==> src/rtl/cpu_clock_gen.sv <==
`default_nettype none
// ============================================================================
//  Module      : cpu_clock_gen
//  Description : Bus-clock generator for the 8-bit CPU. Produces a free-run
//                bus clock with selectable speed, a debounced single-step
//                mode and a latched halt, plus edge pulses and a wrapping
//                count of bus-clock rising edges.
//  Revision    : 1.0  initial release
// ============================================================================
module cpu_clock_gen #(
  parameter int MIN_LOG2    = 18,
  parameter int SPEED_BITS  = 3,
  parameter int DB_WIDTH    = 20,
  parameter int COUNT_WIDTH = 16
) (
  input  logic                   clk,
  input  logic                   rst,
  input  logic                   run_mode,
  input  logic [SPEED_BITS-1:0]  speed,
  input  logic                   step_btn,
  input  logic                   hlt,
  output logic                   bus_clk,
  output logic                   control_clk,
  output logic                   bus_rise,
  output logic                   bus_fall,
  output logic                   halted,
  output logic [COUNT_WIDTH-1:0] cycle_count
);

  // Prescaler must hold the largest half-period: 2^(MIN_LOG2 + 2^SPEED_BITS - 1).
  localparam int                PW         = MIN_LOG2 + (1 << SPEED_BITS);
  localparam logic [PW-1:0]     ONE        = PW'(1);
  localparam logic [PW-1:0]     STEP_LIMIT = PW'((64'd1 << MIN_LOG2) - 64'd1);
  localparam logic [DB_WIDTH-1:0] DB_MAX   = '1;
  localparam logic [COUNT_WIDTH-1:0] CNT_ONE = COUNT_WIDTH'(1);

  typedef enum logic [1:0] {
    S_LOW       = 2'd0,
    S_HIGH_RUN  = 2'd1,
    S_HIGH_STEP = 2'd2,
    S_HALTED    = 2'd3
  } state_e;

  state_e                 state_q;
  logic [PW-1:0]          presc_q;
  logic                   bus_q;
  logic                   ctrl_q;
  logic                   rise_q;
  logic                   fall_q;
  logic                   halted_q;
  logic [COUNT_WIDTH-1:0] count_q;

  logic                   sync1_q;
  logic                   sync2_q;
  logic                   db_level_q;
  logic [DB_WIDTH-1:0]    db_cnt_q;

  logic [PW-1:0]          presc_limit;
  logic [PW-1:0]          presc_inc;
  logic                   db_rise;

  // Speed is applied combinationally so a change takes effect immediately;
  // the >= compare handles a count already beyond a newly lowered limit.
  assign presc_limit = (ONE << (MIN_LOG2 + int'(speed))) - ONE;
  assign presc_inc   = presc_q + ONE;

  // Debounced level is about to flip 0->1 on this edge.
  assign db_rise = sync2_q & ~db_level_q & (db_cnt_q == DB_MAX);

  // Synchronise the raw button and debounce it: flip only after a full run
  // of disagreeing cycles, any agreement restarts the run.
  always_ff @(posedge clk) begin
    if (rst) begin
      sync1_q    <= 1'b0;
      sync2_q    <= 1'b0;
      db_level_q <= 1'b0;
      db_cnt_q   <= '0;
    end else begin
      sync1_q <= step_btn;
      sync2_q <= sync1_q;
      if (sync2_q != db_level_q) begin
        if (db_cnt_q == DB_MAX) begin
          db_level_q <= sync2_q;
          db_cnt_q   <= '0;
        end else begin
          db_cnt_q <= db_cnt_q + {{(DB_WIDTH-1){1'b0}}, 1'b1};
        end
      end else begin
        db_cnt_q <= '0;
      end
    end
  end

  // Phase FSM with registered bus clock, edge pulses, halt flag and counter.
  always_ff @(posedge clk) begin
    if (rst) begin
      state_q  <= S_LOW;
      presc_q  <= '0;
      bus_q    <= 1'b0;
      ctrl_q   <= 1'b1;
      rise_q   <= 1'b0;
      fall_q   <= 1'b0;
      halted_q <= 1'b0;
      count_q  <= '0;
    end else begin
      rise_q <= 1'b0;
      fall_q <= 1'b0;
      case (state_q)
        S_LOW: begin
          if (hlt) begin
            state_q  <= S_HALTED;
            halted_q <= 1'b1;
            presc_q  <= '0;
          end else if (run_mode) begin
            if (presc_q >= presc_limit) begin
              state_q <= S_HIGH_RUN;
              presc_q <= '0;
              bus_q   <= 1'b1;
              ctrl_q  <= 1'b0;
              rise_q  <= 1'b1;
              count_q <= count_q + CNT_ONE;
            end else begin
              presc_q <= presc_inc;
            end
          end else if (db_rise) begin
            state_q <= S_HIGH_STEP;
            presc_q <= '0;
            bus_q   <= 1'b1;
            ctrl_q  <= 1'b0;
            rise_q  <= 1'b1;
            count_q <= count_q + CNT_ONE;
          end
        end
        S_HIGH_RUN, S_HIGH_STEP: begin
          // A high phase keeps the length rule of the state it started in.
          if (presc_q >= ((state_q == S_HIGH_RUN) ? presc_limit : STEP_LIMIT)) begin
            state_q <= S_LOW;
            presc_q <= '0;
            bus_q   <= 1'b0;
            ctrl_q  <= 1'b1;
            fall_q  <= 1'b1;
          end else begin
            presc_q <= presc_inc;
          end
        end
        default: begin
          // Halted: only reset leaves this state.
          halted_q <= 1'b1;
        end
      endcase
    end
  end

  assign bus_clk     = bus_q;
  assign control_clk = ctrl_q;
  assign bus_rise    = rise_q;
  assign bus_fall    = fall_q;
  assign halted      = halted_q;
  assign cycle_count = count_q;

endmodule
`default_nettype wire

==> config.mk <==
export PLATFORM = asap7
export DESIGN_NAME = cpu_clock_gen
export DESIGN_NICKNAME = d
export VERILOG_FILES = /design/src/rtl/cpu_clock_gen.sv
export SDC_FILE = /design/constraint.sdc
export NUM_CORES = 1
export LEC_CHECK = 0
export BUFFER_PORTS_ARGS = -buffer_cell BUFx2_ASAP7_75t_R
export CAP_MARGIN = 20
export CORE_ASPECT_RATIO = 1.1
export CORE_MARGIN = 1.2
export CORE_UTILIZATION = 54
export CORNER = BC
export CTS_BUF_LIST = BUFx16f_ASAP7_75t_R
export CTS_CLUSTER_DIAMETER = 10
export DETAILED_ROUTE_END_ITERATION = 6
export PLACE_DENSITY_LB_ADDON = 0.15
export SETUP_SLACK_MARGIN = 15.0
export SLEW_MARGIN = 15
export SYNTH_ARGS = -nofsm -noshare
export SYNTH_HDL_FRONTEND = slang
export SYNTH_SLANG_ARGS = --single-unit
export TNS_END_PERCENT = 5
==> constraint.sdc <==
# times in ps, capacitances in fF
create_clock -name clk -period 340 [get_ports clk]
set_clock_uncertainty 20 [all_clocks]
set_input_delay 68 -clock clk [delete_from_list [all_inputs] [get_ports clk]]
set_output_delay 68 -clock clk [all_outputs]
set_load 1 [all_outputs]
Yosys cells after proc, flatten, opt, wreduce, memory -nomap -nowiden
Index checks and enable logic that the tools add are counted.

Register bits: 72. Bits of input ports: 8. Output and inout port bits: 21. Word-level logic and storage cells: 86.

$add $sub $neg: 5. Order comparisons: 2. Eq/ne operators: 12. Shift operators: 1. Mux-type cells: 34. Bitwise gates (word level): 7. Reductions and logical operators: 13.

Operators with widths (number): $mux 26 (6); $ge 26x26->1 (2); $pmux 26 s2 (1); $mux 16 (3); $add 26x1->26 const B (1); $shl 1x6->26 const A (1); $sub 26x1->26 const B (1); $add 20x1->20 const B (1); $eq 20x20->1 const B (1); $add 16x1->16 const B (1); $mux 1 (15); $mux 2 (5); $ne 4x4->1 const B (2); $reduce_and 4->1 (2); $add 5x3->6 const A (1); $ne 2x2->1 const B (3); $ne 3x3->1 const B (2); $pmux 1 s2 (3); $reduce_and 2->1 (3); $reduce_or 3->1 (2); $not 1->1 (5); $reduce_and 5->1 (1); $pmux 2 s2 (1); $reduce_bool 2->1 (2); 7 further kinds (9).

Depth between registers and ports, before layout
Gate-level depths: netlist (run 1).

Word-level depth: 8. Mapped depth: 11. Depth with buffers taken out: 8.

Least setup slack after synthesis (run 1)
OpenSTA, ideal clock, no wires.

Path kind: register to register. Start point: reg db_cnt_q[0]. End point: reg presc_q[15]. Setup time: 15.2 ps. Arrival time: 308.9 ps. Data required time: 304.8 ps. Slack: -4.1 ps. Stages on the path, launching flop included: 12. Buffers on the path: 3. Period minus slack after synthesis: 344.1 ps. Path through: DFFHQNx1 OR4x2 OR3x1 BUFx6f OR5x1 BUFx6f AO21x2 BUFx6f OR4x2 OR4x1 NAND2x1 OA211x2.

Cells in the longest elaborated chain, start to end: 4.

Ends and longest elaborated chain: from (decl) (line 56) `logic [DB_WIDTH-1:0] db_cnt_q;`; from (signal assigned) (line 86) `db_cnt_q <= db_cnt_q + {{(DB_WIDTH-1){1'b0}}, 1'b1};`; $eq 20x20->1 (line 68) `assign db_rise = sync2_q & ~db_level_q & (db_cnt_q == DB_MAX);`; $and 1x1->1 (line 68); $ne 4x4->1 (no line); $reduce_and 2->1 (no line); to (signal assigned) (line 123) `presc_q <= presc_inc;`; to (signal assigned) (line 143) `presc_q <= presc_inc;`; to (decl) (line 45) `logic [PW-1:0] presc_q;`.

No other way between the ends. A chain may end at the register's enable or synchronous reset.

Worst setup path in the final report (run 1)
Start point: reg presc_q[1]. End point: reg count_q[15] (netlist: cycle_count[15]).

Cells in the longest elaborated chain, start to end: 3.

Ends and longest elaborated chain: $ge 26x26->1 (line 115) `if (presc_q >= presc_limit) begin`; $ne 2x1->1 (no line); $reduce_and 4->1 (no line); to (signal assigned) (line 121) `count_q <= count_q + CNT_ONE;`; to (signal assigned) (line 131) `count_q <= count_q + CNT_ONE;`; to (decl) (line 51) `logic [COUNT_WIDTH-1:0] count_q;`.

No other way between the ends.

==> metrics.md, run 1 <==
| Metric | Value |
|---|---|
| Status | completed |
| Crit Path Category | reg -> reg |
| Largest net degree at the start of global routing | 21 |
| Post-synthesis compound-gate area fraction | 14.84% |
| Sequential share of the synthesized area | 40.54% |
| Most frequent cells in the layout | DFFHQNx1, AND3x1, INVx1, OR3x1 |
| Gr ovfl total | 0 |
| Via count | 3399 |
| Worst slew margin | 79.33% |
| CTS Root Cell | BUFx16f |
| Peak VDD IR | 0.005381 V |
| RSZ-0062 raised after global routing | yes |
| Clock tree sinks | 71 |
| Slowest cell on the critical path | DFFHQNx1 |
| Final Hold Vio Count | 0 |
| DP Wirelength | 578.9 um |
| Startpoint types | flop |
| HP Class | reg -> reg |
| # H-tree levels | 3 |
| # DRC | 0 |
| P_leak | 0.03907 uW |
| Final setup violation count | 0 |
| CP max stage delay | 42 ps |
| Starting Density | 55.69% |
| Seq cells post-synth | 71 |
| CTS tree | done |
| Final period utilization | 94.51% |
| Simple-gate share of the synthesized area | 31.26% |
| Post-layout util | 64.26% |
| Pwr Density | 15020 nW/um^2 |
| Syn Inst Count | 391 |
| Ys Warns | 1 |
| Synthesized area per cell | 0.1306 sq um |
| Max cap viols | 0 |
| Num ports | 29 |
| Main combinational cell family by area after synthesis | simple AND/OR/NAND/NOR gates |
| Setup TNS | 0 ps |
| CTS Buf Count | 9 |
| Data arrival, critical path | 333 ps |
| Worst setup EP type | flop |
| Mapped Area | 51.07 sq um |
| Fin crit period | 321.3 ps |
| Gr usage total | 6.670% |
| Synth-to-layout area growth | 15.39% |
| Layout Nets | 441 |
| Die Footprint | 147.1 sq um |
| Die Height | 12.60 um |
| Max Slew Vio Count | 0 |
| Clk pin slew, worst setup/hold paths | 8 ps |
| Adder-cell area share of the yosys netlist | 0.2569% |
| Average wire per standard cell | 1.579 um |
| Clk buf depth | 2 |
| Vias in the first global route | 3249 |
| Post-synthesis xor/xnor area fraction | 6.623% |
| R2R cell count | 9 |
| Syn nets | 399 |
| Critical path peak fanout | 9 |
| Worst Tran Pin Value | 66.14 ps |
| Layout cell share with drive strength beyond 1 | 35.24% |
| Antenna-violating nets left | 0 |
| Highest Clock Rate | 3112 MHz |
| Worst hold path stage count | 1 |
| N_diodes | 0 |
| Core area | 91.71 sq um |
| CP required | 352 ps |
| First-pass GRT wire length | 1330 um |
| Initial DRC Count | 95 |
| CP dominant cell by count | OR4x2 |
| GPL Wtd Cong | 0.5332 |
| Row cnt | 37 |
| DR vias/cell | 6.652 |
| Most common cell after layout, fill and taps aside | DFFHQNx1 |
| Port buffer count | 28 |
| Crit path cell chain | OR4x1 -> OR4x2 -> OR4x2 -> OA31x2 -> OA211x2 -> OR4x2 -> BUFx2 -> OR3x1 -> AND3x1 |
| Detailed-router iteration count before antenna repair | 4 |
| Hold-fix buffers, CTS | 0 |
| Worst-Skew Late Latency | 37 ps |
| Final WL | 807 um |
| Die Span X | 11.67 um |
| Yosys cell types | 32 |
[routing by layer]
layer,routed length (um),global-route usage [%],vias up
M3,414,13.82,122
M5,35,3.243,0
M4,40,1.766,34
M1,-,-,1431
M2,317,13.63,1812
M6,0,0,0
M7,0,0,-
[final cells by class]
class	count	area, sq um
Fill cell	487	32.78
Clock inverter	6	0.3645
Clock buffer	9	2.887
Sequential cell	71	20.70
Tap cell	74	2.158
Inverter	33	1.443
Timing Repair Buffer	52	4.184
Multi-Input combinational cell	266	27.19
[worst max-delay path: cells and delay by family (launching register included)]
kind            cells  cell delay [ps]
compound gates      2               50
buf+inv             1               21
flops               1               42
simple gates        6              181
[repair_timing]
action / 4_1_cts / 5_1_grt
endpoints found under the hold margin: 0 / 0
gates resized for setup: 1 / 2
setup buffers: 1 / 8
setup endpoints to repair: 24 / 26
pin swaps: 3 / 5
cloned: 0 / 1
[kinds of logic after synthesis]
family                   Yosys count
flip-flops                        71
adder cells (fa/ha/maj)            1
buffers and inverters             55
AND/OR/NAND/NOR                  176
AO/OA/AOI/OAI                     67
XOR/XNOR                          21
[metrics by stage]
step | hold slack [ps] | setup WS (ps) | power, uW | instances | area, sq um
2_1_floorplan | 9.884 | 2.827 | 474.1 | 391 | 51.07
3_5_place_dp | 10.36 | 0.3285 | 497.6 | 486 | 54.72
6_report | 11.23 | 18.65 | 885.1 | 511 | 58.93
5_1_grt | 12.52 | 11.98 | 904.2 | 511 | 58.93
4_1_cts | 11.28 | 10.14 | 882.4 | 502 | 58.07
3_3_place_gp | 10.36 | 3.690 | 496.2 | 486 | 54.72
[report_power, final]
part	switching (uW)	total, uW	internal (uW)	leakage, uW
sequential	7.05	342	335	0.0117
clock	139	384	245	0.00315
combinational	85.7	159	73.5	0.0243
total	231	885	654	0.0391
[sequential cells by signal, indices dropped and copies added, names as in the netlist]
register,count
presc_q,25
db_cnt_q,20
cycle_count,16
state_q,2
bus_clk,1
bus_fall,1
bus_rise,1
control_clk,1
db_level_q,1
halted,1
sync1_q,1
sync2_q,1
[worst paths after layout]
check	startpoint	end	slack, ps
worst min register to register	sync1_q$_SDFF_PP0_	sync2_q$_SDFF_PP0_	11
worst min-delay path	sync1_q$_SDFF_PP0_	sync2_q$_SDFF_PP0_	11
worst max-delay path	presc_q[1]$_SDFFE_PP0P_	cycle_count[15]$_SDFFE_PP0P_	19
worst max register to register	presc_q[1]$_SDFFE_PP0P_	cycle_count[15]$_SDFFE_PP0P_	19
[cells in the mapped netlist]
| cell | count | area, sq um |
|---|---|---|
| OR4x1 | 19 | 1.939 |
| OA21x2 | 8 | 0.8165 |
| OAI22x1 | 1 | 0.1458 |
| AND2x2 | 21 | 1.837 |
| XOR2x2 | 13 | 2.085 |
| BUFx6f | 3 | 0.4374 |
| MAJx2 | 1 | 0.1312 |
| OA31x2 | 1 | 0.2187 |
| AO32x1 | 1 | 0.1166 |
| AOI22x1 | 1 | 0.1458 |
| INVx1 | 33 | 1.443 |
| AND5x1 | 2 | 0.2333 |
| OR4x2 | 2 | 0.2333 |
| BUFx2 | 16 | 1.166 |
| AOI21x1 | 6 | 0.6998 |
| AND4x1 | 4 | 0.4082 |
| AO21x1 | 11 | 0.9623 |
| NOR2x1 | 7 | 0.6124 |
| BUFx3 | 3 | 0.2624 |
| OA211x2 | 11 | 1.283 |
| XNOR2x2 | 7 | 1.123 |
| OR5x1 | 4 | 0.4666 |
| AO21x2 | 2 | 0.2041 |
| OA222x2 | 1 | 0.1750 |
| OR2x2 | 17 | 1.487 |
| OR3x1 | 31 | 2.712 |
| AO22x1 | 1 | 0.1312 |
| DFFHQNx1 | 71 | 20.70 |
| OAI21x1 | 23 | 2.683 |
| XNOR2x1 | 1 | 0.1750 |
| AND3x1 | 40 | 3.499 |
| NAND2x1 | 29 | 2.537 |
Power figures use the tool's default switching activity.
==> run 2: changes to the inputs <==
- PLACE_DENSITY: default -> 0.86
- PLACE_DENSITY_LB_ADDON: 0.15 -> default
==> metrics.md, run 2 (synthesized netlist as in run 1, its figures left out) <==
| Metric | Value |
|---|---|
| Status | completed |
| Crit Path Category | reg -> reg |
| CP required | 345 ps (-6 ps) |
| Startpoint types | flop |
| Port buffer count | 28 (unchanged) |
| Slowest cell on the critical path | OR4x2 |
| Layout Nets | 437 (-0.91%) |
| HP Class | reg -> reg |
| First-pass GRT wire length | 1423 um (+7.0%) |
| Die Span X | 11.67 um (unchanged) |
| Max Slew Vio Count | 0 (unchanged) |
| Most common cell after layout, fill and taps aside | DFFHQNx1 |
| Final period utilization | 95.51% (+1.0 points) |
| Highest Clock Rate | 3079 MHz (-1.0%) |
| Via count | 3570 (+5.0%) |
| CP max stage delay | 41 ps (about the same) |
| Clock tree sinks | 71 (unchanged) |
| Reg2reg start | presc_q[4]$_SDFFE_PP0P_ |
| Placed inst area | 54.54 sq um (-0.32%) |
| Worst-Skew Late Latency | 38 ps (about the same) |
| Detailed-router iteration count before antenna repair | 4 (unchanged) |
| CTS Root Cell | BUFx16f |
| GPL Wtd Cong | 0.5568 (+4.4%) |
| Critical path peak fanout | 8 (-1) |
| CTS tree | done |
| RSZ-0062 raised after global routing | yes |
| Worst slew margin | 78.88% (-0.45 points) |
| Layout cell share with drive strength beyond 1 | 34.56% (-0.68 points) |
| Crit path cell chain | OR4x1 -> OR4x2 -> OR4x2 -> OA31x2 -> OA211x2 -> AOI22x1 -> BUFx3 -> AND5x1 -> OA21x2 |
| Post-Place Setup Slack | 2.940 ps (+2.612 ps) |
| Hold EP | sync2_q$_SDFF_PP0_ |
| Hold-fix buffers, CTS | 0 (unchanged) |
| Setup TNS | 0 ps (unchanged) |
| P_leak | 0.03889 uW (-0.46%) |
| CTS Buf Count | 9 (unchanged) |
| R2R cell count | 9 (unchanged) |
| Capturing point of the worst reg2reg path | state_q[0]$_SDFFE_PP0P_ |
| M4 routed WL | 60 um (+50%) |
| Core area | 91.71 sq um (unchanged) |
| Antenna-violating nets left | 0 (unchanged) |
| Hold Startpoint | sync1_q$_SDFF_PP0_ |
| Die Footprint | 147.1 sq um (unchanged) |
| DR vias/cell | 7.028 (+5.7%) |
| Most flop-heavy register | presc_q |
| Number of flip-flops in the largest register | 25 (unchanged) |
| Clk pin slew, worst setup/hold paths | 9 ps (about the same) |
| M3 WL | 446 um (+7.7%) |
| Final Hold Vio Count | 0 (unchanged) |
| Starting Density | 55.69% (unchanged) |
| Final setup violation count | 0 (unchanged) |
| Data arrival, critical path | 330 ps (-3 ps) |
| Worst setup EP type | flop |
| Finished layout cell area | 59.43 sq um (+0.84%) |
| Synth-to-layout area growth | 16.36% |
| Largest net degree at the start of global routing | 21 (unchanged) |
| Num ports | 29 (unchanged) |
| M2 WL | 328 um (+3.5%) |
| Filler Cells Inserted | 398 (-18%) |
| Fin crit period | 324.7 ps (+3.395 ps) |
| Worst path depth | 9 (unchanged) |
| Gr usage total | 7.033% (+0.36 points) |
| FF-to-FF setup slack | 15 ps (-3 ps) |
| Clk buf depth | 2 (unchanged) |
| Gr ovfl total | 0 (unchanged) |
| Average wire per standard cell | 1.699 um (+7.6%) |
| DP Wirelength | 586.5 um (+1.3%) |
| # H-tree levels | 3 (unchanged) |
| Final WL | 863 um (+6.9%) |
| Worst hold path stage count | 1 (unchanged) |
| Pwr Density | 15960 nW/um^2 (+6.3%) |
| Max cap viols | 0 (unchanged) |
| Die Height | 12.60 um (unchanged) |
| Most frequent cells in the layout | DFFHQNx1, AND3x1, INVx1, OR3x1, NAND2x1 |
| CP dominant cell by count | OR4x2 |
| Post-layout util | 64.80% (+0.54 points) |
| Crit-path leading delay family | simple AND/OR/NAND/NOR gates |
| Row cnt | 37 (unchanged) |
| Worst Tran Pin Value | 67.58 ps (+1.439 ps) |
| Peak VDD IR | 0.006890 V (+28%) |
| Initial DRC Count | 129 (+36%) |
| # DRC | 0 (unchanged) |
| Worst path buffer plus inverter count | 1 (unchanged) |
| Fin Hold WS | 11.01 ps (-0.2160 ps) |
| Fin worst setup slack | 15.26 ps (-3.395 ps) |
| Vias in the first global route | 3327 (+2.4%) |
| N_diodes | 0 (unchanged) |
==> run 2: worst max-delay path by stage <==
stage / end / slack, ps / startpoint
CTS: cycle_count[12]$_SDFFE_PP0P_ / 10 / presc_q[4]$_SDFFE_PP0P_
finish: state_q[0]$_SDFFE_PP0P_ / 15 / presc_q[4]$_SDFFE_PP0P_
floorplan: presc_q[15]$_SDFFE_PP0P_ / 3 / db_cnt_q[0]$_SDFF_PP0_
global placement: cycle_count[14]$_SDFFE_PP0P_ / 8 / presc_q[4]$_SDFFE_PP0P_
detailed placement: cycle_count[14]$_SDFFE_PP0P_ / 3 / presc_q[4]$_SDFFE_PP0P_
global route: cycle_count[5]$_SDFFE_PP0P_ / 11 / presc_q[4]$_SDFFE_PP0P_
==> run 2: worst register-to-register path: cells and delay by family, from the launching register on <==
kind / cells / stage delay [ps]
simple gates: 4 / 144
buf+inv: 1 / 21
flops: 1 / 40
compound gates: 4 / 89
==> run 2: routing by layer <==
layer,global-route usage [%],vias to the layer above,share of wire [%]
M7,0,-,0
M6,0,0,0
M5,2.583,0,3.1
M4,1.576,32,7.0
M3,14.94,175,52
M2,14.94,1936,38
M1,-,1427,-
==> run 2: per-stage QoR <==
| step | total power, uW | std cells |
|---|---|---|
| after floorplan | 474.1 | 391 |
| after global placement | 491.8 | 484 |
| after detailed placement | 493.7 | 484 |
| after CTS | 941.7 | 500 |
| after global routing | 966.6 | 508 |
| final | 948.6 | 508 |
==> run 2: repair_timing <==
item / in CTS / in global routing
setup buffers: 0 / 6
pin swaps: 0 / 5
setup endpoints to repair: 7 / 19
gates resized for setup: 1 / 2
gates cloned: 0 / 2
==> run 2: layout make-up <==
cell class                      count  area, sq um  share of cell area [%]
Clock buffer                       11        3.528                   5.937
Clock inverter                      5       0.5978                   1.006
Inverter                           33        1.443                   2.429
Multi-Input combinational cell    267        27.29                   45.93
Sequential cell                    71        20.70                   34.84
Tap cell                           74        2.158                   3.631
Timing Repair Buffer               47        3.703                   6.232
==> run 2: report_power, final <==
part	switching, uW	internal, uW	total (uW)
registers	11.1	334	346
clock network	152	300	452
logic	82.6	68.5	151
total	245	703	949
==> run 3: changes to the inputs <==
- REMOVE_ABC_BUFFERS: default -> 1
==> metrics.md, run 3 (synthesized netlist as in run 1, its figures left out) <==
| Metric | Value |
|---|---|
| Data arrival, critical path | 328 ps (-2 ps) |
| Slowest cell on the critical path | OR5x2 |
| Post-Place Setup Slack | 13.67 ps (+10.73 ps) |
| CP required | 345 ps (about the same) |
| Finished layout cell area | 58.98 sq um (-0.76%) |
| Die Span X | 11.67 um (unchanged) |
| Crit Path Category | reg -> reg |
| Layout Nets | 438 (+0.23%) |
| Number of flip-flops in the largest register | 25 (unchanged) |
| Pwr Density | 15540 nW/um^2 (-2.6%) |
| Max Slew Vio Count | 0 (unchanged) |
| N_diodes | 0 (unchanged) |
| Die Height | 12.60 um (unchanged) |
| Fin worst setup slack | 17.60 ps (+2.338 ps) |
| Crit path cell chain | OR4x1 -> OR4x1 -> OR5x2 -> OR3x1 -> AO21x2 -> OR4x2 -> OR3x1 -> AOI21x1 |
| Placed inst area | 55.07 sq um (+0.96%) |
| Via count | 3443 (-3.6%) |
| CTS Buf Count | 9 (unchanged) |
| Final WL | 817 um (-5.3%) |
| M3 WL | 426 um (-4.5%) |
| Starting Density | 55.69% (unchanged) |
| Worst setup EP type | flop |
| GPL Wtd Cong | 0.5527 (-0.74%) |
| Average wire per standard cell | 1.605 um (-5.5%) |
| R2R cell count | 8 (-1) |
| Core area | 91.71 sq um (unchanged) |
| Worst slew margin | 78.76% (-0.13 points) |
| Final Hold Vio Count | 0 (unchanged) |
| Highest Clock Rate | 3102 MHz (+0.73%) |
| CTS Root Cell | BUFx16f |
| Num ports | 29 (unchanged) |
| Startpoint types | flop |
| Antenna-violating nets left | 0 (unchanged) |
| First-pass GRT wire length | 1392 um (-2.2%) |
| Synth-to-layout area growth | 15.47% |
| HP Class | reg -> reg |
| Port buffer count | 28 (unchanged) |
| # H-tree levels | 3 (unchanged) |
| Post-layout util | 64.31% (-0.49 points) |
| Clock tree sinks | 71 (unchanged) |
| Uppermost layer routed | M5 |
| Detailed-router iteration count before antenna repair | 3 (-1) |
| Worst-Skew Late Latency | 39 ps (about the same) |
| CP max stage delay | 50 ps (+8 ps) |
| M4 routed WL | 41 um (-32%) |
| Final period utilization | 94.82% (-0.69 points) |
| CTS tree | done |
| Max cap viols | 0 (unchanged) |
| M2 WL | 319 um (-2.7%) |
| Worst Tran Pin Value | 67.98 ps (+0.4058 ps) |
| Gr ovfl total | 0 (unchanged) |
| Row cnt | 37 (unchanged) |
| Die Footprint | 147.1 sq um (unchanged) |
| Fin crit period | 322.4 ps (-2.338 ps) |
| Worst hold path stage count | 1 (unchanged) |
| # DRC | 0 (unchanged) |
| DR vias/cell | 6.764 (-3.7%) |
| Initial DRC Count | 115 (-11%) |
| Most frequent cells in the layout | DFFHQNx1, AND3x1, INVx1, OR3x1, NAND2x1 |
| Peak VDD IR | 0.006617 V (-4.0%) |
| P_leak | 0.03883 uW (-0.17%) |
| Clk pin slew, worst setup/hold paths | 9 ps (about the same) |
| Gr usage total | 6.947% (-0.086 points) |
| Pwr Total | 916.8 uW (-3.4%) |
| DP Wirelength | 577.3 um (-1.6%) |
| Final setup violation count | 0 (unchanged) |
| Vias in the first global route | 3203 (-3.7%) |
| Layout cell share with drive strength beyond 1 | 34.71% (+0.15 points) |
| Status | completed |
| Most common cell after layout, fill and taps aside | DFFHQNx1 |
| Clk buf depth | 2 (unchanged) |
| Critical path peak fanout | 10 (+2) |
| Largest net degree at the start of global routing | 22 (+4.8%) |
| RSZ-0062 raised after global routing | yes |
| Most flop-heavy register | presc_q |
| Setup TNS | 0 ps (unchanged) |
-- run 3: changes by cell type in the layout (fill, tap and decap cells not counted), sizes merged --
cell,delta
INV,+2
BUF,+1
CKINVDC,-1
OR4,-1
-- run 3: layout make-up --
cell class	instances	area [sq um]
inverters	33	1.443
flip-flops and latches	71	20.70
clock inverters	6	0.4082
fillers	439	32.73
multi-input cells	266	27.18
clock buffers	10	3.208
well taps	74	2.158
repair buffers	49	3.878
-- run 3: where the power goes --
group	total, uW	internal [uW]	switching (uW)
clock	419	273	146
combinational	156	70.6	85.4
sequential	342	334	7.15
-- run 3: timing repair --
action,in CTS,in global routing
endpoints found under the setup margin,6,16
setup buffers,0,2
hold buffers,0,0
gates cloned,0,1
gates resized for setup,1,1
pin swaps,0,1
-- run 3: metrics by stage --
stage | hold WS, ps | std cells
floorplan | 9.835 | 369
global placement | 10.15 | 490
detailed placement | 10.98 | 490
CTS | 11.08 | 506
global route | 11.91 | 509
finish | 10.72 | 509
-- run 3: final timing paths --
kind                                              start                           end  slack, ps
worst max-delay path            db_cnt_q[11]$_SDFF_PP0_  cycle_count[12]$_SDFFE_PP0P_         18
worst min-delay path                 sync1_q$_SDFF_PP0_            sync2_q$_SDFF_PP0_         11
worst max register to register  db_cnt_q[11]$_SDFF_PP0_  cycle_count[12]$_SDFFE_PP0P_         18
worst min register to register       sync1_q$_SDFF_PP0_            sync2_q$_SDFF_PP0_         11
-- run 3: routing by layer --
| layer | global-route usage [%] | vias up |
|---|---|---|
| M1 | - | 1427 |
| M3 | 13.94 | 127 |
| M2 | 15.33 | 1858 |
| M6 | 0 | 0 |
| M4 | 2.120 | 31 |
| M7 | 0 | - |
| M5 | 2.446 | 0 |
-- run 3: critical path: cells and delay by family, from the launching register on --
| family | cells | cell delay [ps] |
|---|---|---|
| compound gates | 2 | 32 |
| simple gates | 6 | 211 |
| flops | 1 | 42 |
